Note: the PDK is modified. The flow below ran on ASAP7 with modified .lib files, in which the cells' delays, pin capacitances and power were randomly rescaled. The results are therefore not those of the original ASAP7. The other PDK files (.lef, .gds, wire RC) are unchanged.

## config.mk

```make
export PLATFORM = asap7
export DESIGN_NAME = mux4_rr_scheduler
export DESIGN_NICKNAME = d
export VERILOG_FILES = /design/src/rtl/mux4_rr_scheduler.sv
export SDC_FILE = /design/constraint.sdc
export NUM_CORES = 1
export LEC_CHECK = 0
export BUFFER_PORTS_ARGS = -buffer_cell BUFx2_ASAP7_75t_R
export CAP_MARGIN = 20
export CORE_UTILIZATION = 45
export CORNER = TC
export DETAILED_ROUTE_END_ITERATION = 10
export GPL_TIMING_DRIVEN = 0
export PLACE_DENSITY = 0.72
export SLEW_MARGIN = 15
export SYNTH_ARGS = -nofsm -noshare
export SYNTH_HDL_FRONTEND = slang
export SYNTH_SLANG_ARGS = --single-unit
export TC_NLDM_LIB_FILES = /design/modified/asap7sc7p5t_AO_RVT_TT_nldm_211120.lib /design/modified/asap7sc7p5t_INVBUF_RVT_TT_nldm_220122.lib /design/modified/asap7sc7p5t_OA_RVT_TT_nldm_211120.lib /design/modified/asap7sc7p5t_SIMPLE_RVT_TT_nldm_211120.lib /design/modified/asap7sc7p5t_SEQ_RVT_TT_nldm_220123.lib
```

## constraint.sdc

```tcl
# times in ps, capacitances in fF
create_clock -name clock -period 580 [get_ports clock]
set_clock_uncertainty 15 [all_clocks]
set_input_delay 58 -clock clock [delete_from_list [all_inputs] [get_ports clock]]
set_output_delay 58 -clock clock [all_outputs]
set_load 2 [all_outputs]
```

## src/rtl/mux4_rr_scheduler.sv

```systemverilog
// Round-robin scheduler for a shared 4-to-1 WIDTH-bit mux channel.
// Registered one-hot grant, select lines, and the registered selected lane data.
module mux4_rr_scheduler #(
  parameter int unsigned WIDTH    = 8,
  parameter int unsigned MAX_HOLD = 4
) (
  input  logic             clock,
  input  logic             reset_n,
  input  logic [3:0]       req,
  input  logic [WIDTH-1:0] i0,
  input  logic [WIDTH-1:0] i1,
  input  logic [WIDTH-1:0] i2,
  input  logic [WIDTH-1:0] i3,
  output logic [3:0]       grant,
  output logic             s1,
  output logic             s0,
  output logic             busy,
  output logic [WIDTH-1:0] data_out,
  output logic             data_valid
);

  localparam int unsigned HCW = $clog2(MAX_HOLD) + 1;

  typedef enum logic {
    IDLE  = 1'b0,
    GRANT = 1'b1
  } state_e;

  state_e           state, state_nx;
  logic [1:0]       sel, sel_nx;
  logic [1:0]       last, last_nx;
  logic [HCW-1:0]   hold_cnt, hold_nx;
  logic [3:0]       grant_nx;
  logic             busy_nx;
  logic [WIDTH-1:0] lane_data;
  logic [2:0]       idle_pick;
  logic [2:0]       rel_pick;
  logic             release_now;

  // Returns {found, lane}: the first requesting lane after 'from', wrapping
  // so that 'from' itself is checked last.
  function automatic logic [2:0] pick(input logic [1:0] from, input logic [3:0] r);
    logic [1:0] idx;
    pick = '0;
    for (int unsigned k = 4; k >= 1; k--) begin
      idx = 2'(from + 2'(k));
      if (r[idx]) pick = {1'b1, idx};
    end
  endfunction

  function automatic logic [3:0] onehot(input logic [1:0] idx);
    onehot = '0;
    onehot[idx] = 1'b1;
  endfunction

  always_comb begin
    case (sel)
      2'd0:    lane_data = i0;
      2'd1:    lane_data = i1;
      2'd2:    lane_data = i2;
      default: lane_data = i3;
    endcase
  end

  assign idle_pick   = pick(last, req);
  // On release the outgoing owner becomes 'last', so search from sel.
  assign rel_pick    = pick(sel, req);
  assign release_now = !req[sel] || (hold_cnt == HCW'(MAX_HOLD - 1));

  always_comb begin
    state_nx = state;
    sel_nx   = sel;
    last_nx  = last;
    hold_nx  = hold_cnt;
    grant_nx = grant;
    busy_nx  = busy;
    case (state)
      IDLE: begin
        grant_nx = '0;
        busy_nx  = 1'b0;
        if (idle_pick[2]) begin
          state_nx = GRANT;
          sel_nx   = idle_pick[1:0];
          grant_nx = onehot(idle_pick[1:0]);
          hold_nx  = '0;
          busy_nx  = 1'b1;
        end
      end
      GRANT: begin
        if (!release_now) begin
          hold_nx = hold_cnt + HCW'(1);
        end else begin
          last_nx = sel;
          hold_nx = '0;
          if (rel_pick[2]) begin
            sel_nx   = rel_pick[1:0];
            grant_nx = onehot(rel_pick[1:0]);
          end else begin
            state_nx = IDLE;
            grant_nx = '0;
            busy_nx  = 1'b0;
          end
        end
      end
      default: begin
        state_nx = IDLE;
        grant_nx = '0;
        busy_nx  = 1'b0;
      end
    endcase
  end

  always_ff @(posedge clock or negedge reset_n) begin
    if (!reset_n) begin
      state      <= IDLE;
      sel        <= '0;
      last       <= 2'd3;
      hold_cnt   <= '0;
      grant      <= '0;
      busy       <= 1'b0;
      data_out   <= '0;
      data_valid <= 1'b0;
    end else begin
      state      <= state_nx;
      sel        <= sel_nx;
      last       <= last_nx;
      hold_cnt   <= hold_nx;
      grant      <= grant_nx;
      busy       <= busy_nx;
      data_out   <= lane_data;
      data_valid <= (state == GRANT) && req[sel];
    end
  end

  assign s1 = sel[1];
  assign s0 = sel[0];

endmodule

```

## asap7_excerpts/config.mk

```make
# From asap7/config.mk (excerpt)
# A value set with ?= is a default, which the design's own settings replace.
export DONT_USE_CELLS          = *x1p*_ASAP7* *xp*_ASAP7*
export DONT_USE_CELLS          += SDF* ICG*
export IO_PLACER_H             ?= M4
export IO_PLACER_V             ?= M5
export MIN_ROUTING_LAYER       ?= M2
export MIN_CLK_ROUTING_LAYER   ?= M4
export MAX_ROUTING_LAYER       ?= M7
```

## asap7_excerpts/tech.lef

```lef
# From asap7/lef/asap7_tech_1x_201209.lef (excerpt)
LAYER M1
  TYPE ROUTING ;
  DIRECTION VERTICAL ;
  PITCH 0.036 ;
  WIDTH 0.018 ;
END M1
LAYER M2
  TYPE ROUTING ;
  DIRECTION HORIZONTAL ;
  WIDTH 0.018 ;
  PITCH 0.045 0.036 ;
END M2
LAYER M3
  TYPE ROUTING ;
  DIRECTION VERTICAL ;
  PITCH 0.036 ;
  WIDTH 0.018 ;
END M3
LAYER M4
  TYPE ROUTING ;
  DIRECTION HORIZONTAL ;
  PITCH 0.048 ;
  WIDTH 0.024 ;
END M4
LAYER M5
  TYPE ROUTING ;
  DIRECTION VERTICAL ;
  PITCH 0.048 ;
  WIDTH 0.024 ;
END M5
LAYER M6
  TYPE ROUTING ;
  DIRECTION HORIZONTAL ;
  PITCH 0.064 ;
  WIDTH 0.032 ;
END M6
LAYER M7
  TYPE ROUTING ;
  DIRECTION VERTICAL ;
  PITCH 0.064 ;
  WIDTH 0.032 ;
  TYPE ROUTING ;
  DIRECTION VERTICAL ;
END M7
# From asap7/lef/asap7sc7p5t_28_R_1x_220121a.lef (excerpt)
SITE asap7sc7p5t
  CLASS CORE ;
  SIZE 0.054 BY 0.270 ;
END asap7sc7p5t
```

## asap7_excerpts/setRC.tcl

```tcl
# From asap7/setRC.tcl (excerpt)
# Resistance in kohm and capacitance in fF, per um of wire. Final timing uses extracted values instead.
set_layer_rc -layer M2 -resistance 4.62311E-02 -capacitance 1.84542E-01
set_layer_rc -layer M3 -resistance 3.63251E-02 -capacitance 1.53955E-01
set_layer_rc -layer M4 -resistance 2.03083E-02 -capacitance 1.89434E-01
set_layer_rc -layer M5 -resistance 1.93005E-02 -capacitance 1.71593E-01
set_layer_rc -layer M6 -resistance 1.18619E-02 -capacitance 1.76146E-01
set_layer_rc -layer M7 -resistance 1.25311E-02 -capacitance 1.47030E-01
set_wire_rc -signal -resistance 3.23151E-02 -capacitance 1.73323E-01
set_wire_rc -clock -resistance 5.13971E-02 -capacitance 1.44549E-01
```

## asap7_excerpts/modified/cells.lib

```liberty
/* Modified .lib (not the original ASAP7 values) */
/* Excerpt of the modified library that the flow read. It holds, for a selection of cell families,
   the type with the most total area after synthesis of the first run. It also covers part of the
   worst setup path after synthesis of the first run. Some of that path's arcs have their delay
   table, with only the index points near the path's slews and loads. The other tables are samples,
   cut to their first index points. Units and nominal conditions, the same in each file, are given
   once. Everything else is left out. */
/* /design/modified/asap7sc7p5t_AO_RVT_TT_nldm_211120.lib (modified) */
library (asap7sc7p5t_AO_RVT_TT_nldm_211120) {
  delay_model : table_lookup;
  capacitive_load_unit (1,ff);
  leakage_power_unit : "1pW";
  time_unit : "1ps";
  voltage_unit : "1V";
  nom_voltage : 0.7;
  lu_table_template (delay_template_7x7_x1) {
    variable_1 : input_net_transition;
    variable_2 : total_output_net_capacitance;
  }
  power_lut_template (power_template_7x7_x1) {
    variable_1 : input_transition_time;
    variable_2 : total_output_net_capacitance;
  }
  cell (AO21x1_ASAP7_75t_R) {
    area : 0.08748;
    leakage_power () {
      value : 134.68;
    }
    pin (Y) {
      direction : output;
      function : "(A1 * A2) + (B)";
      timing () {
        related_pin : "A2";
        timing_sense : positive_unate;
        timing_type : combinational;
        cell_rise (delay_template_7x7_x1) {
          index_1 ("10, 20");
          index_2 ("0.72, 1.44");
          values ( \
            "18.5125, 21.84", \
            "21.4353, 24.7508" \
          );
        }
      }
      internal_power () {
        related_pin : "B";
        when : "(!A1 * !A2)";
        rise_power (power_template_7x7_x1) {
          index_1 ("5, 10, 20");
          index_2 ("0.72, 1.44, 2.88");
          values ( \
            "0.117244, 0.121946, 0.125796", \
            "0.112418, 0.116855, 0.120846", \
            "0.10769, 0.111429, 0.116466" \
          );
        }
      }
    }
    pin (A1) {
      direction : input;
      capacitance : 0.411459;
      rise_capacitance : 0.411459;
      fall_capacitance : 0.405134;
    }
    pin (A2) {
      direction : input;
      capacitance : 0.421815;
      rise_capacitance : 0.421815;
      fall_capacitance : 0.421511;
    }
    pin (B) {
      direction : input;
      capacitance : 0.422345;
      rise_capacitance : 0.417737;
      fall_capacitance : 0.422345;
    }
  }
}
/* /design/modified/asap7sc7p5t_INVBUF_RVT_TT_nldm_220122.lib (modified) */
library (asap7sc7p5t_INVBUF_RVT_TT_nldm_211120) {
  lu_table_template (delay_template_7x7_x1) {
    variable_1 : input_net_transition;
    variable_2 : total_output_net_capacitance;
  }
  cell (BUFx2_ASAP7_75t_R) {
    area : 0.0729;
    leakage_power () {
      value : 151.433;
    }
    pin (Y) {
      direction : output;
      function : "A";
    }
    pin (A) {
      direction : input;
      capacitance : 0.448794;
      rise_capacitance : 0.448794;
      fall_capacitance : 0.448753;
    }
  }
  cell (BUFx6f_ASAP7_75t_R) {
    area : 0.1458;
    pin (Y) {
      direction : output;
      function : "A";
      timing () {
        related_pin : "A";
        timing_sense : positive_unate;
        timing_type : combinational;
        cell_rise (delay_template_7x7_x1) {
          index_1 ("10, 20, 40");
          index_2 ("2.88, 5.76");
          values ( \
            "18.5545, 21.2851", \
            "22.2898, 25.0094", \
            "27.9226, 30.7255" \
          );
        }
      }
    }
    pin (A) {
      direction : input;
      capacitance : 1.01041;
      rise_capacitance : 1.00942;
      fall_capacitance : 1.01041;
    }
  }
  cell (INVx1_ASAP7_75t_R) {
    area : 0.04374;
    leakage_power () {
      value : 75.2034;
    }
    pin (Y) {
      direction : output;
      function : "!A";
    }
    pin (A) {
      direction : input;
      capacitance : 0.43395;
      rise_capacitance : 0.43395;
      fall_capacitance : 0.433753;
    }
  }
  cell (INVx3_ASAP7_75t_R) {
    area : 0.0729;
    pin (Y) {
      direction : output;
      function : "!A";
      timing () {
        related_pin : "A";
        timing_sense : negative_unate;
        timing_type : combinational;
        cell_rise (delay_template_7x7_x1) {
          index_1 ("40, 80, 160");
          index_2 ("1.44, 2.88");
          values ( \
            "21.1429, 27.8445", \
            "28.3856, 37.6478", \
            "38.2734, 50.8034" \
          );
        }
      }
    }
    pin (A) {
      direction : input;
      capacitance : 1.2368;
      rise_capacitance : 1.23602;
      fall_capacitance : 1.2368;
    }
  }
}
/* /design/modified/asap7sc7p5t_OA_RVT_TT_nldm_211120.lib (modified) */
library (asap7sc7p5t_OA_RVT_TT_nldm_211120) {
  lu_table_template (delay_template_7x7_x1) {
    variable_1 : input_net_transition;
    variable_2 : total_output_net_capacitance;
  }
  cell (OA21x2_ASAP7_75t_R) {
    area : 0.10206;
    leakage_power () {
      value : 202.717;
    }
    pin (Y) {
      direction : output;
      function : "(A1 * B) + (A2 * B)";
      timing () {
        related_pin : "A1";
        timing_sense : positive_unate;
        timing_type : combinational;
        cell_rise (delay_template_7x7_x1) {
          index_1 ("5, 10");
          index_2 ("1.44, 2.88, 5.76");
          values ( \
            "22.7177, 26.6897, 33.5838", \
            "24.3557, 28.3251, 35.2106" \
          );
        }
      }
    }
    pin (A1) {
      direction : input;
      capacitance : 0.465935;
      rise_capacitance : 0.459602;
      fall_capacitance : 0.465935;
    }
    pin (A2) {
      direction : input;
      capacitance : 0.491308;
      rise_capacitance : 0.490496;
      fall_capacitance : 0.491308;
    }
    pin (B) {
      direction : input;
      capacitance : 0.481029;
      rise_capacitance : 0.481029;
      fall_capacitance : 0.474693;
    }
  }
}
/* /design/modified/asap7sc7p5t_SIMPLE_RVT_TT_nldm_211120.lib (modified) */
library (asap7sc7p5t_SIMPLE_RVT_TT_nldm_211120) {
  lu_table_template (delay_template_7x7_x1) {
    variable_1 : input_net_transition;
    variable_2 : total_output_net_capacitance;
  }
  power_lut_template (power_template_7x7_x1) {
    variable_1 : input_transition_time;
    variable_2 : total_output_net_capacitance;
  }
  cell (AND2x2_ASAP7_75t_R) {
    area : 0.08748;
    leakage_power () {
      value : 271.113;
    }
    pin (Y) {
      direction : output;
      function : "(A * B)";
      internal_power () {
        related_pin : "B";
        rise_power (power_template_7x7_x1) {
          index_1 ("5, 10");
          index_2 ("1.44, 2.88, 5.76");
          values ( \
            "0.19786, 0.206817, 0.215989", \
            "0.194038, 0.202897, 0.21228" \
          );
        }
      }
    }
    pin (A) {
      direction : input;
      capacitance : 0.386661;
      rise_capacitance : 0.386661;
      fall_capacitance : 0.376082;
    }
    pin (B) {
      direction : input;
      capacitance : 0.421058;
      rise_capacitance : 0.42082;
      fall_capacitance : 0.421058;
    }
  }
  cell (AND3x1_ASAP7_75t_R) {
    area : 0.08748;
    pin (Y) {
      direction : output;
      function : "(A * B * C)";
      timing () {
        related_pin : "C";
        timing_sense : positive_unate;
        timing_type : combinational;
        cell_rise (delay_template_7x7_x1) {
          index_1 ("20, 40");
          index_2 ("0.72, 1.44");
          values ( \
            "46.8644, 53.5829", \
            "52.0879, 58.9712" \
          );
        }
      }
    }
    pin (A) {
      direction : input;
      capacitance : 0.471804;
      rise_capacitance : 0.471282;
      fall_capacitance : 0.471804;
    }
    pin (B) {
      direction : input;
      capacitance : 0.442412;
      rise_capacitance : 0.442412;
      fall_capacitance : 0.432881;
    }
    pin (C) {
      direction : input;
      capacitance : 0.441832;
      rise_capacitance : 0.441832;
      fall_capacitance : 0.431422;
    }
  }
  cell (AND4x1_ASAP7_75t_R) {
    area : 0.10206;
    pin (Y) {
      direction : output;
      function : "(A * B * C * D)";
      timing () {
        related_pin : "B";
        timing_sense : positive_unate;
        timing_type : combinational;
        cell_rise (delay_template_7x7_x1) {
          index_1 ("10, 20");
          index_2 ("0.72, 1.44, 2.88");
          values ( \
            "52.3159, 59.7949, 72.3622", \
            "56.2426, 63.7036, 76.2529" \
          );
        }
      }
    }
    pin (A) {
      direction : input;
      capacitance : 0.475696;
      rise_capacitance : 0.47477;
      fall_capacitance : 0.475696;
    }
    pin (B) {
      direction : input;
      capacitance : 0.442017;
      rise_capacitance : 0.442017;
      fall_capacitance : 0.432935;
    }
    pin (C) {
      direction : input;
      capacitance : 0.439443;
      rise_capacitance : 0.439443;
      fall_capacitance : 0.428872;
    }
    pin (D) {
      direction : input;
      capacitance : 0.454223;
      rise_capacitance : 0.454223;
      fall_capacitance : 0.443842;
    }
  }
  cell (NAND2x1_ASAP7_75t_R) {
    area : 0.08748;
    leakage_power () {
      value : 112.22;
    }
    pin (Y) {
      direction : output;
      function : "(!A) + (!B)";
      timing () {
        related_pin : "A";
        timing_sense : negative_unate;
        timing_type : combinational;
        cell_rise (delay_template_7x7_x1) {
          index_1 ("5, 10");
          index_2 ("0.72, 1.44, 2.88");
          values ( \
            "15.6694, 20.1454, 28.8754", \
            "18.2597, 22.8825, 31.5835" \
          );
        }
      }
    }
    pin (A) {
      direction : input;
      capacitance : 0.70303;
      rise_capacitance : 0.70303;
      fall_capacitance : 0.677319;
    }
    pin (B) {
      direction : input;
      capacitance : 0.703135;
      rise_capacitance : 0.702079;
      fall_capacitance : 0.703135;
    }
  }
  cell (NOR2x1_ASAP7_75t_R) {
    area : 0.08748;
    leakage_power () {
      value : 100.117;
    }
    pin (Y) {
      direction : output;
      function : "(!A * !B)";
      timing () {
        related_pin : "A";
        timing_sense : negative_unate;
        timing_type : combinational;
        cell_rise (delay_template_7x7_x1) {
          index_1 ("5, 10");
          index_2 ("0.72, 1.44, 2.88");
          values ( \
            "16.6181, 21.6417, 31.5383", \
            "19.3104, 24.3736, 34.3217" \
          );
        }
      }
    }
    pin (A) {
      direction : input;
      capacitance : 0.89121;
      rise_capacitance : 0.857731;
      fall_capacitance : 0.89121;
    }
    pin (B) {
      direction : input;
      capacitance : 0.90529;
      rise_capacitance : 0.90529;
      fall_capacitance : 0.903092;
    }
  }
  cell (OR2x2_ASAP7_75t_R) {
    area : 0.08748;
    leakage_power () {
      value : 148.684;
    }
    pin (Y) {
      direction : output;
      function : "(A) + (B)";
    }
    pin (A) {
      direction : input;
      capacitance : 0.364836;
      rise_capacitance : 0.35673;
      fall_capacitance : 0.364836;
    }
    pin (B) {
      direction : input;
      capacitance : 0.37495;
      rise_capacitance : 0.37495;
      fall_capacitance : 0.374082;
    }
  }
  cell (OR3x1_ASAP7_75t_R) {
    area : 0.08748;
    pin (Y) {
      direction : output;
      function : "(A) + (B) + (C)";
      timing () {
        related_pin : "C";
        timing_sense : positive_unate;
        timing_type : combinational;
        cell_rise (delay_template_7x7_x1) {
          index_1 ("20, 40");
          index_2 ("0.72, 1.44");
          values ( \
            "19.1532, 22.2542", \
            "23.645, 26.787" \
          );
        }
      }
    }
    pin (A) {
      direction : input;
      capacitance : 0.425886;
      rise_capacitance : 0.425886;
      fall_capacitance : 0.424377;
    }
    pin (B) {
      direction : input;
      capacitance : 0.398205;
      rise_capacitance : 0.390055;
      fall_capacitance : 0.398205;
    }
    pin (C) {
      direction : input;
      capacitance : 0.398411;
      rise_capacitance : 0.389501;
      fall_capacitance : 0.398411;
    }
  }
  cell (TIEHIx1_ASAP7_75t_R) {
    area : 0.04374;
    leakage_power () {
      value : 0.903138;
    }
    pin (H) {
      direction : output;
      function : "1";
    }
  }
}
/* /design/modified/asap7sc7p5t_SEQ_RVT_TT_nldm_220123.lib (modified) */
library (asap7sc7p5t_SEQ_RVT_TT_nldm_220123) {
  lu_table_template (delay_template_7x7) {
    variable_1 : input_net_transition;
    variable_2 : total_output_net_capacitance;
  }
  power_lut_template (passive_power_template_7x1) {
    variable_1 : input_transition_time;
  }
  cell (DFFASRHQNx1_ASAP7_75t_R) {
    area : 0.37908;
    leakage_power () {
      value : 554.026;
    }
    pin (QN) {
      direction : output;
      function : "IQN";
      timing () {
        related_pin : "CLK";
        timing_sense : non_unate;
        timing_type : rising_edge;
        cell_fall (delay_template_7x7) {
          index_1 ("5, 10");
          index_2 ("1.44, 2.88, 5.76");
          values ( \
            "96.5008, 111.579, 133.871", \
            "99.3641, 114.449, 136.742" \
          );
        }
      }
    }
    pin (CLK) {
      direction : input;
      capacitance : 0.430496;
      rise_capacitance : 0.430496;
      fall_capacitance : 0.428819;
      internal_power () {
        when : "(!D * !RESETN * !SETN * !QN)";
        rise_power (passive_power_template_7x1) {
          index_1 ("5, 10, 20");
          values ( \
            "0.443243, 0.438419, 0.430318" \
          );
        }
      }
    }
    pin (D) {
      direction : input;
      capacitance : 0.522361;
      rise_capacitance : 0.522361;
      fall_capacitance : 0.519642;
    }
    pin (RESETN) {
      direction : input;
      capacitance : 0.688005;
      rise_capacitance : 0.688005;
      fall_capacitance : 0.685711;
    }
    pin (SETN) {
      direction : input;
      capacitance : 1.00389;
      rise_capacitance : 1.00183;
      fall_capacitance : 1.00389;
    }
    ff (IQN,IQNN) {
      clear : "!SETN";
      clocked_on : "CLK";
      next_state : "!D";
      preset : "!RESETN";
    }
  }
}
```

(results with the modified .lib)
-- After elaboration in Yosys (flattened, before gate mapping)
Index checks and enable logic that the tools add are counted.
- flip-flop bits (word level): 22
- bits in latches: 0
- RAM bits: 0
- bits in read-only memories: 0
- output and inout port bits: 16
- word-level logic and storage cells: 91
- memories kept: 0
- add/sub/neg operators: 7
- multipliers: 0
- div/mod/pow operators: 0
- magnitude comparators: 12
- equal/unequal tests: 7
- shifts and indexed selects: 0
- multiplexer cells: 47
- bitwise gates (word level): 1
- reduce and logical (&&, ||, !) cells: 9
- operator list (operator ; count):
    less-than comparator 2 x 3 -> 1 bit (second input constant) ; 10
    2-to-1 mux 3 bit ; 10
    case mux 8 bit (3 select lines) ; 1
    binary-select mux 1 bit (select 2 bit) ; 8
    2-to-1 mux 1 bit ; 15
    2-to-1 mux 4 bit ; 3
    adder 2 bit (second input constant) ; 4
    case mux 4 bit (2 select lines) ; 1
    2-to-1 mux 2 bit ; 3
    case mux 3 bit (2 select lines) ; 1
    adder 2 x 1 -> 2 bit (second input constant) ; 2
    demux 1 bit (select 2 bit) ; 2
    greater-or-equal comparator 2 x 1 -> 1 bit (second input constant) ; 2
    inequality test 2 x 1 -> 1 bit (second input constant) ; 2
    inequality test 2 bit (second input constant) ; 2
    case mux 1 bit (2 select lines) ; 2
    case mux 2 bit (2 select lines) ; 1
    AND reduction 2 bit ; 2
    adder 3 x 1 -> 3 bit (second input constant) ; 1
    equality test 3 x 2 -> 1 bit (second input constant) ; 1
    logical AND 1 bit ; 3
    AND reduction 3 bit ; 1
    equality test 2 x 1 -> 1 bit (second input constant) ; 1
    equality test 2 bit (second input constant) ; 1
    4 further kinds ; 4

-- Logic depth before layout (Yosys ltp)
Gate-level depths: netlist of the first run.
- depth after elaboration: 13
- mapped depth: 7

-- Worst setup path before layout of the first run
OpenSTA, ideal clock, no wires.
- path kind: register to register
- from: register sel[1]
- to: register grant[3]
- data arrival time: 345.7 ps
- required time: 534.5 ps
- path slack: 188.8 ps
- cell stages (with the launch flop): 8
- buffers on the path: 1
- period minus slack after synthesis: 391.2 ps
- cells stage by stage: DFFASRHQNx1 -> INVx3 -> AND3x1 -> OR3x1 -> AND4x1 -> AO32x1 -> AO21x1 -> BUFx6f
- word-level cells in the longest chain between the ends: 13
- elaborated cells between the ends (all ways): 26
- classes of those cells: add/sub: 3; order compare: 2; eq/ne: 1; mux: 17; reduce/logical: 3
- RTL lines (element ; RTL line ; RTL):
    start: declaration ; 30 ; logic [1:0] sel, sel_nx;
    start signal: assignment ; 125 ; sel <= sel_nx;
    adder 2 bit or binary-select mux 1 bit (select 2 bit) (tied branches) ; 46, 47, 68 ;
    binary-select mux 1 bit (select 2 bit) or 2-to-1 mux 1 bit (tied branches) ; 47, 68 ;
    2-to-1 mux 1 bit (not written as such) or 2-to-1 mux 3 bit (tied branches) ; 47 ; if (r[idx]) pick = {1'b1, idx};
    2-to-1 mux 3 bit (3 in a row) ; 47 ;
    less-than comparator 2 x 3 -> 1 bit (not written as such) or greater-or-equal comparator 2 x 1 -> 1 bit (tied branches) ; 53 ; onehot[idx] = 1'b1;
    logical AND 1 bit (not written as such) ; 53 ;
    2-to-1 mux 1 bit (not written as such) ; 53 ;
    demux 1 bit (select 2 bit) ; 53 ;
    2-to-1 mux 4 bit ; 95 ; if (rel_pick[2]) begin
    2-to-1 mux 4 bit ; 90 ; if (!release_now) begin
    case mux 4 bit (2 select lines) ; 77 ; case (state)
    end signal: assignment ; 128 ; grant <= grant_nx;
    end: declaration ; 14 ; output logic [3:0] grant,
Several ways; a longest one is shown, not always the timed one. The select of a mux whose other input is x is not followed.
A chain may end at the register's enable or synchronous reset.

-- Final worst setup path of the first run
- from: register sel[1]
- to: output port s1
- RTL lines (element ; RTL line ; RTL):
    end: declaration ; 15 ; output logic s1,
No word-level cell between the ends.

-- Cells and area after synthesis of the first run, for the excerpt's cell types
- cells by type (cell type ; count ; total area (µm²)):
    DFFASRHQNx1 ; 22 ; 8.340
    AO21x1 ; 24 ; 2.100
    AND2x2 ; 21 ; 1.837
    OA21x2 ; 16 ; 1.633
    INVx1 ; 23 ; 1.006
    OR2x2 ; 10 ; 0.875
    BUFx2 ; 9 ; 0.656
    OR3x1 ; 7 ; 0.612
    NAND2x1 ; 6 ; 0.525
    NOR2x1 ; 4 ; 0.350
    BUFx6f ; 2 ; 0.292
    AND3x1 ; 3 ; 0.262
    INVx3 ; 2 ; 0.146
    AND4x1 ; 1 ; 0.102
    TIEHIx1 ; 1 ; 0.044
    other types (14) ; 26 ; 3.455
    all cells ; 177 ; 22.234

-- Slew, load and delay along the worst setup path after synthesis of the first run
OpenSTA, ideal clock, no wires.
- path kind: register to register
- clock arrival at the launching flip-flop: 0.0 ps
- arc by arc (cell type ; timing arc ; edge in and out ; input slew (ps) ; fanout ; load (fF) ; arc delay (ps) ; output arrival (ps)):
    DFFASRHQNx1 ; CLK->QN ; rise->fall ; 0.0 ; 7 ; 5.13 ; 126.1 ; 126.1
    INVx3 ; A->Y ; fall->rise ; 87.0 ; 3 ; 1.59 ; 30.3 ; 156.4
    AND3x1 ; C->Y ; rise->rise ; 36.0 ; 1 ; 0.39 ; 47.9 ; 204.3
    OR3x1 ; C->Y ; rise->rise ; 20.2 ; 2 ; 0.91 ; 20.0 ; 224.3
    AND4x1 ; B->Y ; rise->rise ; 11.7 ; 3 ; 1.03 ; 56.2 ; 280.5
    AO32x1 ; B2->Y ; rise->rise ; 32.2 ; 1 ; 0.42 ; 27.1 ; 307.6
    AO21x1 ; A2->Y ; rise->rise ; 12.0 ; 1 ; 1.01 ; 20.4 ; 328.0
    BUFx6f ; A->Y ; rise->rise ; 13.5 ; 1 ; 0.52 ; 17.6 ; 345.7
- data arrival time: 345.7 ps
- required time: 534.5 ps
- path slack: 188.8 ps

(results with the modified .lib)
==> flow_summary_export.csv, run 1 <==
group,metric,value,unit
run_status,status,"finished clean",
yosys,synth_largest_area_cell,"DFFASRHQNx1",
routing,routed_wl,451,um
die,die_area,81.5,sq um
worst_setup_path,critical_path_class,"flip-flop to output pin",
worst_setup_path,reg2reg_to,"grant[3]$_DFFE_PN0P_",
final_layout,mostFrequentLayoutCells,"69 x BUFx2, 24 x AO21x1, 23 x INVx1",
yosys,synth-seq-cells,22,
die,top_level_ports,54,
yosys,ys.flop_type,"DFFASRHQNx1",
final_layout,area_growth_syn_to_layout,30.8,%
worst_setup_path,crit_start,"sel[1]$_DFFE_PN0P_",
final_layout,insertedDiodeCount,0,
sta,drv_slew,0,
yosys,mappedNetlistArea,22.2,sq um
worst_setup_path,worst-path-max-fanout,10,
grt,grt_pass1_vias,1750,
worst_setup_path,r2r_slack,162,ps
sta,fmax,2.32,GHz
sta,fin_crit_sh,74.4,%
worst_setup_path,end_kind,"output pin",
grt,grt_usage,7.21,%
yosys,synth.distinct_cells,29,
grt,overflow,0,
clocking,cts_setup_buffers,0,
place,io_buffers,53,
die,die_w,9.03,um
clocking,cts_tree,"built",
routing,wl_m2,156,um
clocking,clkTransAtPathRegs,42,ps
routing,first_pass_iters,4,
die,die_h,9.03,um
routing,drc,0,
routing,dr_wl_m4,49,um
final_layout,drive_above_1_share,51.0,%
final_layout,layout_commonest_cell,"BUFx2",
die,core-area,47.0,sq um
clocking,clk_latency,53,ps
sta,rsz0062_at_grt,"false",
power_and_ir_drop,ir_worst_vdd,2700,uV
place,gp_congestion,0.487,
worst_setup_path,endpoint,"s1",
hold_path,hp-class,"input port to async pin",
sta,final_hold_viol_count,0,
worst_setup_path,reg2reg_depth,7,
clocking,root_buffer,"BUFx2",
final_layout,fillers,303,
sta,worst_slack,149,ps
flow_run,cap_violations,0,
die,rows,25,
clocking,cts_buffer_depth,2,
worst_setup_path,worstPathArrival,358,ps
power_and_ir_drop,p_per_area,13000,nW/um^2
sta,relSlewSlack,65.9,%
place,hpwl,355,um
die,start_util,47.3,%
grt,grt_pass1_wl,726,um
routing,vias_per_cell,5.81,
worst_setup_path,cp.required,507,ps
place,dp_slack,170,ps
sta,worst_pin_slew,109,ps
routing,m3_length,207,um
place,place_inst,301,
final_layout,final_cells,309,
sta,fin_crit,431,ps
yosys,seq_area_frac_synth,37.5,%
routing,dr.first_iter.drc_count,43,
grt,grt_max_degree,21,
yosys,async_flop_share,100,%
worst_setup_path,r2r_start,"sel[1]$_DFFE_PN0P_",
worst_setup_path,start_kind,"flip-flop",
final_layout,nets,298,
clocking,cts_sinks,22,
routing,ant_nets,0,
power_and_ir_drop,p_leak,27.7,nW
routing,wl_per_cell,1.46,um
yosys,synth_top_area_share,37.5,%
power_and_ir_drop,finalPower,379,uW
yosys,avgSynthCellArea,0.126,sq um
routing,vias,1795,
clocking,cts_made_buffers,3,
yosys,yosys_warnings,1,
yosys,ys_top_cells_by_area,"DFFASRHQNx1 38%, AO21x1 9.4%, AND2x2 8.3%",
yosys,synthCells,177,
sta,setup_violations,0,
clocking,ctsHtreeMaxLevel,1,
clocking,cts_resized,0,
sta,tns,0,ps
## critical path: stages (launching register included)
cell and delay, ps:
DFFASRHQNx1 153, INVx3 33, BUFx2 42, BUFx2 41, BUFx2 32
## registers in the layout (all words and copies together), names as in the netlist
name,cells
last,2
hold_cnt,3
sel,2
data_valid,1
busy,1
grant,4
state,1
data_out,8
## what timing repair did
action,in CTS,in global routing
hold endpoints to repair,22,0
hold buffers,4,0
setup endpoints to repair,0,0
## per-layer routing
metal	vias to the layer above	global-route usage (%)	part of all wire, %
M1	730	-	-
M2	926	14.6	35
M3	107	13.5	46
M4	32	2.76	11
M5	0	4.85	8.4
M6	0	0	0
M7	-	0	0
## layout make-up
class,count,area (sq um),share of cell area [%]
Inverter,26,1.21,4.16
Clock buffer,3,0.219,0.752
Timing Repair Buffer,57,4.16,14.3
Clock inverter,1,0.0875,0.301
Sequential cell,22,8.34,28.7
Tap cell,50,1.46,5.02
Multi-Input combinational cell,117,11.7,40.2
Buffer,11,0.948,3.26
Tie cell,22,0.962,3.31
## synth_stat cells (all sizes together) (5+ instances only)
cell       number
OR3             8
INV            26
DFFASRHQN      22
AO21           24
AND2           24
BUF            11
OA21           16
NOR2            5
NAND2           7
OR2            10
## kinds of logic after synthesis
| family | after synthesis | synth area share (%) |
|---|---|---|
| and+or+nand+nor | 61 | 25.6 |
| buffers and inverters | 37 | 9.70 |
| other | 1 | 0.197 |
| DFF | 22 | 37.5 |
| AOI/OAI and AO/OA | 56 | 27.0 |
## where the power goes
| part | switching, mW | internal (mW) | leakage, nW |
|---|---|---|---|
| clock | 0.0133 | 0.00781 | 0.378 |
| sequential | 0.0120 | 0.123 | 7.52 |
| combinational | 0.0816 | 0.141 | 19.8 |
| total | 0.107 | 0.272 | 27.7 |
## stage by stage
step                      instance area (sq um)  utilization (%)  hold slack [ps]
final                                      29.1             61.8             7.06
after global routing                       29.1             61.8             5.91
after CTS                                  29.1             61.8             5.82
after detailed placement                   28.5             60.6             44.2
after global placement                     28.5             60.6             44.4
after floorplan                            23.2                -            -1.27
## how the worst min path moves through the flow
stage | start | slack, ps | endpoint | cells past startpoint
after floorplan | reset_n | -1 | last[0]$_DFFE_PN1P_ | 0
after global placement | reset_n | 44 | data_out[3]$_DFF_PN0_ | 1
after detailed placement | reset_n | 44 | data_out[7]$_DFF_PN0_ | 1
after CTS | reset_n | 6 | last[0]$_DFFE_PN1P_ | 4
after global routing | i2[5] | 6 | data_out[5]$_DFF_PN0_ | 3
final | reset_n | 7 | last[0]$_DFFE_PN1P_ | 4
Note: power is estimated with default switching activity, not from simulation.
==> run 2, diff against run 1 <==
--- a/config.mk
+++ b/config.mk
@@ -11,7 +11,7 @@
 export CORNER = TC
 export DETAILED_ROUTE_END_ITERATION = 10
 export GPL_TIMING_DRIVEN = 0
-export PLACE_DENSITY = 0.72
+export PLACE_DENSITY = 0.75
 export SLEW_MARGIN = 15
 export SYNTH_ARGS = -nofsm -noshare
 export SYNTH_HDL_FRONTEND = slang
==> constraint.sdc (replaced) <==
# times in ps, capacitances in fF
create_clock -name clock -period 390 [get_ports clock]
set_clock_uncertainty 15 [all_clocks]
set_input_delay 39 -clock clock [delete_from_list [all_inputs] [get_ports clock]]
set_output_delay 39 -clock clock [all_outputs]
set_load 2 [all_outputs]
(results with the modified .lib)
==> flow_summary_export.csv, run 2 (synthesized netlist as in run 1, its figures left out) <==
group,metric,value,unit
final_layout,layout_commonest_cell,"BUFx2",
routing,dr_wl_m4,45,um
final_layout,area_growth_syn_to_layout,36.7,%
worst_setup_path,r2r_start,"hold_cnt[1]$_DFFE_PN0P_",
routing,wl_m2,154,um
final_layout,fin_util,64.6,%
worst_setup_path,critical_path_class,"flip-flop to flip-flop",
worst_setup_path,crit_chain,"NOR2x2 -> AND2x4 -> OR4x1 -> BUFx6f -> NAND2x2 -> OR3x1 -> AND2x4",
final_layout,insertedDiodeCount,0,
grt,overflow,0,
worst_setup_path,slowest_stage,"DFFASRHQNx1",
power_and_ir_drop,seq_power_share,33.6,%
run_status,status,"finished clean",
sta,worst_pin_slew,105,ps
grt,grt_usage,7.63,%
worst_setup_path,critPathMaxStageDelay,123,ps
power_and_ir_drop,p_clk_share,5.9,%
grt,grt_max_degree,23,
worst_setup_path,crit_top_cell,"AND2x4",
clocking,cts_buffer_depth,2,
power_and_ir_drop,internal_power,420,uW
place,dp_slack,-21.9,ps
sta,relSlewSlack,67.2,%
worst_setup_path,worstPathArrival,401,ps
die,rows,25,
final_layout,largest_reg_flops,8,
worst_setup_path,cp.required,409,ps
worst_setup_path,reg2reg_to,"sel[1]$_DFFE_PN0P_",
routing,drc,0,
routing,ant_nets,0,
sta,worst_slack,7.43,ps
worst_setup_path,end_kind,"flip-flop",
final_layout,reg_top3,"data_out: 8 flops, grant: 4 flops, hold_cnt: 3 flops",
final_layout,nets,313,
hold_path,min_from,"i3[0]",
routing,wl_per_cell,1.44,um
worst_setup_path,r2r_slack,7,ps
worst_setup_path,crit_family,"simple AND/OR/NAND/NOR gates",
place,gp_congestion,0.489,
sta,drv_slew,0,
final_layout,mostFrequentLayoutCells,"79 x BUFx2, 24 x AO21x1, 23 x INVx1",
grt,grt_pass1_wl,766,um
clocking,clk_latency,53,ps
hold_path,hp-class,"input port to flip-flop",
power_and_ir_drop,switchingPower,163,uW
final_layout,drive_above_1_share,54.4,%
routing,dr.first_iter.drc_count,49,
power_and_ir_drop,p_leak,29.1,nW
sta,rsz0062_at_grt,"true",
hold_path,holdPathStages,4,
sta,fin_crit,383,ps
die,die_area,81.5,sq um
clocking,root_buffer,"BUFx2",
worst_setup_path,crit_buf_inv,1,
routing,first_pass_iters,2,
clocking,cts_made_buffers,3,
worst_setup_path,reg2reg_depth,7,
die,top_level_ports,54,
clocking,cts_sinks,22,
power_and_ir_drop,ir_worst_vdd,3590,uV
final_layout,top_register,"data_out",
sta,fmax,2.61,GHz
place,hpwl,359,um
hold_path,min_to,"data_out[0]$_DFF_PN0_",
power_and_ir_drop,swShare,28.0,%
worst_setup_path,start_kind,"flip-flop",
die,die_w,9.03,um
clocking,cts_tree,"built",
clocking,ctsHtreeMaxLevel,1,
sta,setup_violations,0,
flow_run,cap_violations,0,
sta,tns,0,ps
grt,grt_pass1_vias,1769,
worst_setup_path,worst-path-max-fanout,8,
clocking,clkTransAtPathRegs,41,ps
routing,m3_length,228,um
power_and_ir_drop,p_comb_share,60.5,%
sta,final_hold_viol_count,0,
final_layout,final_cells,324,
routing,vias_per_cell,5.68,
routing,vias,1841,
place,io_buffers,53,
die,start_util,47.3,%
power_and_ir_drop,finalPower,583,uW
die,die_h,9.03,um
power_and_ir_drop,p_per_area,19200,nW/um^2
place,place_inst,301,
routing,routed_wl,467,um
die,core-area,47.0,sq um
sta,fin_crit_sh,98.1,%
-- run 2: how the worst max path moves through the flow --
stage / from / slack (ps) / to / cells past startpoint
6_report: hold_cnt[1]$_DFFE_PN0P_ / 7 / sel[1]$_DFFE_PN0P_ / 7
5_1_grt: hold_cnt[1]$_DFFE_PN0P_ / -1 / sel[1]$_DFFE_PN0P_ / 7
4_1_cts: sel[1]$_DFFE_PN0P_ / 3 / grant[3]$_DFFE_PN0P_ / 7
3_5_place_dp: sel[1]$_DFFE_PN0P_ / -22 / grant[3]$_DFFE_PN0P_ / 7
3_3_place_gp: sel[1]$_DFFE_PN0P_ / -20 / grant[3]$_DFFE_PN0P_ / 7
2_1_floorplan: sel[1]$_DFFE_PN0P_ / -1 / grant[3]$_DFFE_PN0P_ / 7
-- run 2: final cells by class --
class	instances	area, sq um
tap	50	1.46
buffer	11	0.962
fill	290	16.6
multi-input combinational	117	11.8
tie	22	0.962
timing repair buffer	72	5.31
inverter	26	1.21
sequential	22	8.34
clock buffer	4	0.335
-- run 2: stage by stage --
stage | hold WS, ps | cell area [sq um]
finish | 4.59 | 30.4
global route | 0.542 | 30.4
CTS | 2.95 | 30.0
detailed placement | 25.5 | 28.5
global placement | 25.2 | 28.5
floorplan | -20.3 | 23.2
-- run 2: worst reg2reg max path, stage by stage (launching register included) --
cell and delay, ps:
DFFASRHQNx1 123, NOR2x2 38, AND2x4 52, OR4x1 42, BUFx6f 25, NAND2x2 16, OR3x1 19, AND2x4 33
-- run 2: layer usage --
metal	share of wire, %	GRT usage [%]	vias to the layer above
M2	33	14.9	947
M1	-	-	760
M3	49	15.2	101
M4	9.6	2.71	33
M7	0	0	-
M5	8.1	4.63	0
M6	0	0	0
-- run 2: power groups by stage --
stage	clock network (mW)	logic (mW)	registers, mW
2_1_floorplan	0	0.273	0.203
3_3_place_gp	0	0.330	0.206
3_5_place_dp	0	0.332	0.206
4_1_cts	0.0352	0.349	0.196
5_1_grt	0.0367	0.369	0.198
6_report	0.0343	0.353	0.196
-- run 2: what timing repair did --
| action | in CTS | in global routing |
|---|---|---|
| hold buffers | 11 | 4 |
| endpoints found under the setup margin | 7 | 3 |
| setup buffers | 4 | 0 |
| endpoints found under the hold margin | 30 | 4 |
| gates resized for setup | 0 | 3 |
==> run 3, diff against run 2 <==
--- a/config.mk
+++ b/config.mk
@@ -7,11 +7,12 @@
 export LEC_CHECK = 0
 export BUFFER_PORTS_ARGS = -buffer_cell BUFx2_ASAP7_75t_R
 export CAP_MARGIN = 20
+export CORE_ASPECT_RATIO = 0.5
 export CORE_UTILIZATION = 45
 export CORNER = TC
 export DETAILED_ROUTE_END_ITERATION = 10
 export GPL_TIMING_DRIVEN = 0
-export PLACE_DENSITY = 0.75
+export PLACE_DENSITY = 0.82
 export SLEW_MARGIN = 15
 export SYNTH_ARGS = -nofsm -noshare
 export SYNTH_HDL_FRONTEND = slang
--- a/constraint.sdc
+++ b/constraint.sdc
@@ -3,4 +3,4 @@
 set_clock_uncertainty 15 [all_clocks]
 set_input_delay 39 -clock clock [delete_from_list [all_inputs] [get_ports clock]]
 set_output_delay 39 -clock clock [all_outputs]
-set_load 2 [all_outputs]
+set_load 1 [all_outputs]
(results with the modified .lib)
==> flow_summary_export.csv, run 3 (synthesized netlist as in run 1, its figures left out) <==
group,metric,value,unit
final_layout,drive_above_1_share,54.9,%
routing,m3_length,246,um
hold_path,hp-class,"input port to flip-flop",
flow_run,cap_violations,0,
power_and_ir_drop,ir_worst_vdd,5530,uV
place,hpwl,368,um
sta,fin_crit_sh,99.7,%
final_layout,area_growth_syn_to_layout,35.9,%
grt,grt_usage,7.25,%
grt,use_m4,3.46,%
routing,dr_wl_m4,50,um
routing,drc,0,
routing,first_pass_iters,4,
clocking,cts_buffer_depth,2,
place,dp_slack,-19.1,ps
worst_setup_path,crit_buf_inv,1,
die,top_level_ports,54,
worst_setup_path,crit_top_cell,"AND2x4",
routing,wl_per_cell,1.56,um
place,io_buffers,53,
power_and_ir_drop,p_per_area,19300,nW/um^2
sta,drv_slew,0,
worst_setup_path,worstPathArrival,405,ps
worst_setup_path,cp.required,406,ps
die,die_area,83.2,sq um
routing,routed_wl,489,um
grt,grt_use_m2,14.9,%
grt,grt_max_degree,23,
die,rows,18,
hold_path,min_from,"i3[4]",
place,gp_congestion,0.562,
sta,tns,0,ps
sta,worst_slack,1.35,ps
worst_setup_path,crit_family,"simple AND/OR/NAND/NOR gates",
grt,gr-usage-m3,15.0,%
sta,worst_pin_slew,103,ps
clocking,cts_made_buffers,3,
worst_setup_path,crit_start,"hold_cnt[0]$_DFFE_PN0P_",
routing,dr.first_iter.drc_count,66,
worst_setup_path,critPathMaxStageDelay,119,ps
routing,ant_nets,0,
grt,grt_pass1_wl,786,um
power_and_ir_drop,finalPower,583,uW
grt,grt_pass1_vias,1824,
worst_setup_path,slowest_stage,"DFFASRHQNx1",
sta,setup_violations,0,
clocking,cts_sinks,22,
clocking,root_buffer,"BUFx2",
die,die_w,11.9,um
clocking,ctsHtreeMaxLevel,1,
die,die_h,6.97,um
clocking,clk_latency,53,ps
run_status,status,"finished clean",
clocking,cts_tree,"built",
grt,gr-max-usage-layer,"M3",
sta,fin_crit,389,ps
routing,wl_m2,173,um
routing,vias_per_cell,6.10,
worst_setup_path,r2r_slack,1,ps
final_layout,fin_util,62.9,%
final_layout,largest_reg_flops,8,
final_layout,reg_top3,"data_out: 8 flops, grant: 4 flops, hold_cnt: 3 flops",
power_and_ir_drop,p_leak,29.5,nW
routing,vias,1910,
worst_setup_path,r2r_start,"hold_cnt[0]$_DFFE_PN0P_",
worst_setup_path,start_kind,"flip-flop",
sta,fmax,2.57,GHz
die,start_util,46.3,%
worst_setup_path,crit_chain,"NOR2x2 -> AND2x4 -> OR4x1 -> BUFx6f -> NAND2x2 -> OR3x1 -> AND2x4",
worst_setup_path,critical_path_class,"flip-flop to flip-flop",
die,core-area,48.0,sq um
worst_setup_path,end_kind,"flip-flop",
final_layout,mostFrequentLayoutCells,"80 x BUFx2, 24 x AO21x1, 23 x INVx1",
grt,overflow,0,
final_layout,nets,316,
final_layout,layout_commonest_cell,"BUFx2",
sta,rsz0062_at_grt,"true",
sta,final_hold_viol_count,0,
worst_setup_path,worst-path-max-fanout,7,
sta,relSlewSlack,67.7,%
final_layout,top_register,"data_out",
clocking,clkTransAtPathRegs,40,ps
final_layout,insertedDiodeCount,0,
[run 3: cell count changes in the layout (fill, tap and decap cells not counted), sizes merged]
cell	previous run	this run
BUF	87	90
[run 3: what timing repair did]
item | in CTS | in global routing
hold endpoints to repair | 30 | 4
hold buffers | 11 | 4
gates resized for setup | 0 | 2
setup buffers | 4 | 3
pin swaps | 1 | 4
setup endpoints to repair | 8 | 3
[run 3: path summary, 6_finish.rpt]
path / to / depth (start not counted)
min reg2reg: grant[0]$_DFFE_PN0P_ / 1
min in group asynchronous: grant[2]$_DFFE_PN0P_ / 4
max: sel[1]$_DFFE_PN0P_ / 7
min: data_out[4]$_DFF_PN0_ / 4
max in group asynchronous: last[1]$_DFFE_PN1P_ / 4
max reg2reg: sel[1]$_DFFE_PN0P_ / 7
[run 3: layout make-up]
| type | count | area, sq um |
|---|---|---|
| plain buffers | 11 | 0.948 |
| clock buffers | 4 | 0.335 |
| fillers | 271 | 17.8 |
| inverters | 26 | 1.21 |
| multi-input cells | 117 | 11.8 |
| flip-flops and latches | 22 | 8.34 |
| well taps | 36 | 1.05 |
| tie cells | 22 | 0.962 |
| repair buffers | 75 | 5.57 |
[run 3: routing by layer]
layer  share of wire [%]  vias to the layer above
M1                     -                      766
M6                     0                        0
M2                    35                     1005
M4                    10                       29
M5                   3.9                        0
M3                    50                      110
M7                     0                        -
[run 3: per-stage QoR]
step	cells	hold WS, ps	instance area (sq um)
after global placement	287	25.1	28.1
after detailed placement	287	25.6	28.1
final	313	3.84	30.2
after CTS	306	2.86	29.6
after global routing	313	0.141	30.2
after floorplan	198	-20.3	23.2
[run 3: report_power, final]
part	leakage [nW]	switching (mW)	internal (mW)	total, mW
logic	21.6	0.125	0.228	0.354
registers	7.52	0.0123	0.183	0.196
clock network	0.379	0.0191	0.0150	0.0341
total	29.5	0.157	0.426	0.583
[run 3: tightest hold or removal path, cell delays in order]
cell and delay, ps:
BUFx2 16, AO21x1 18, OR2x2 21, OA21x2 17
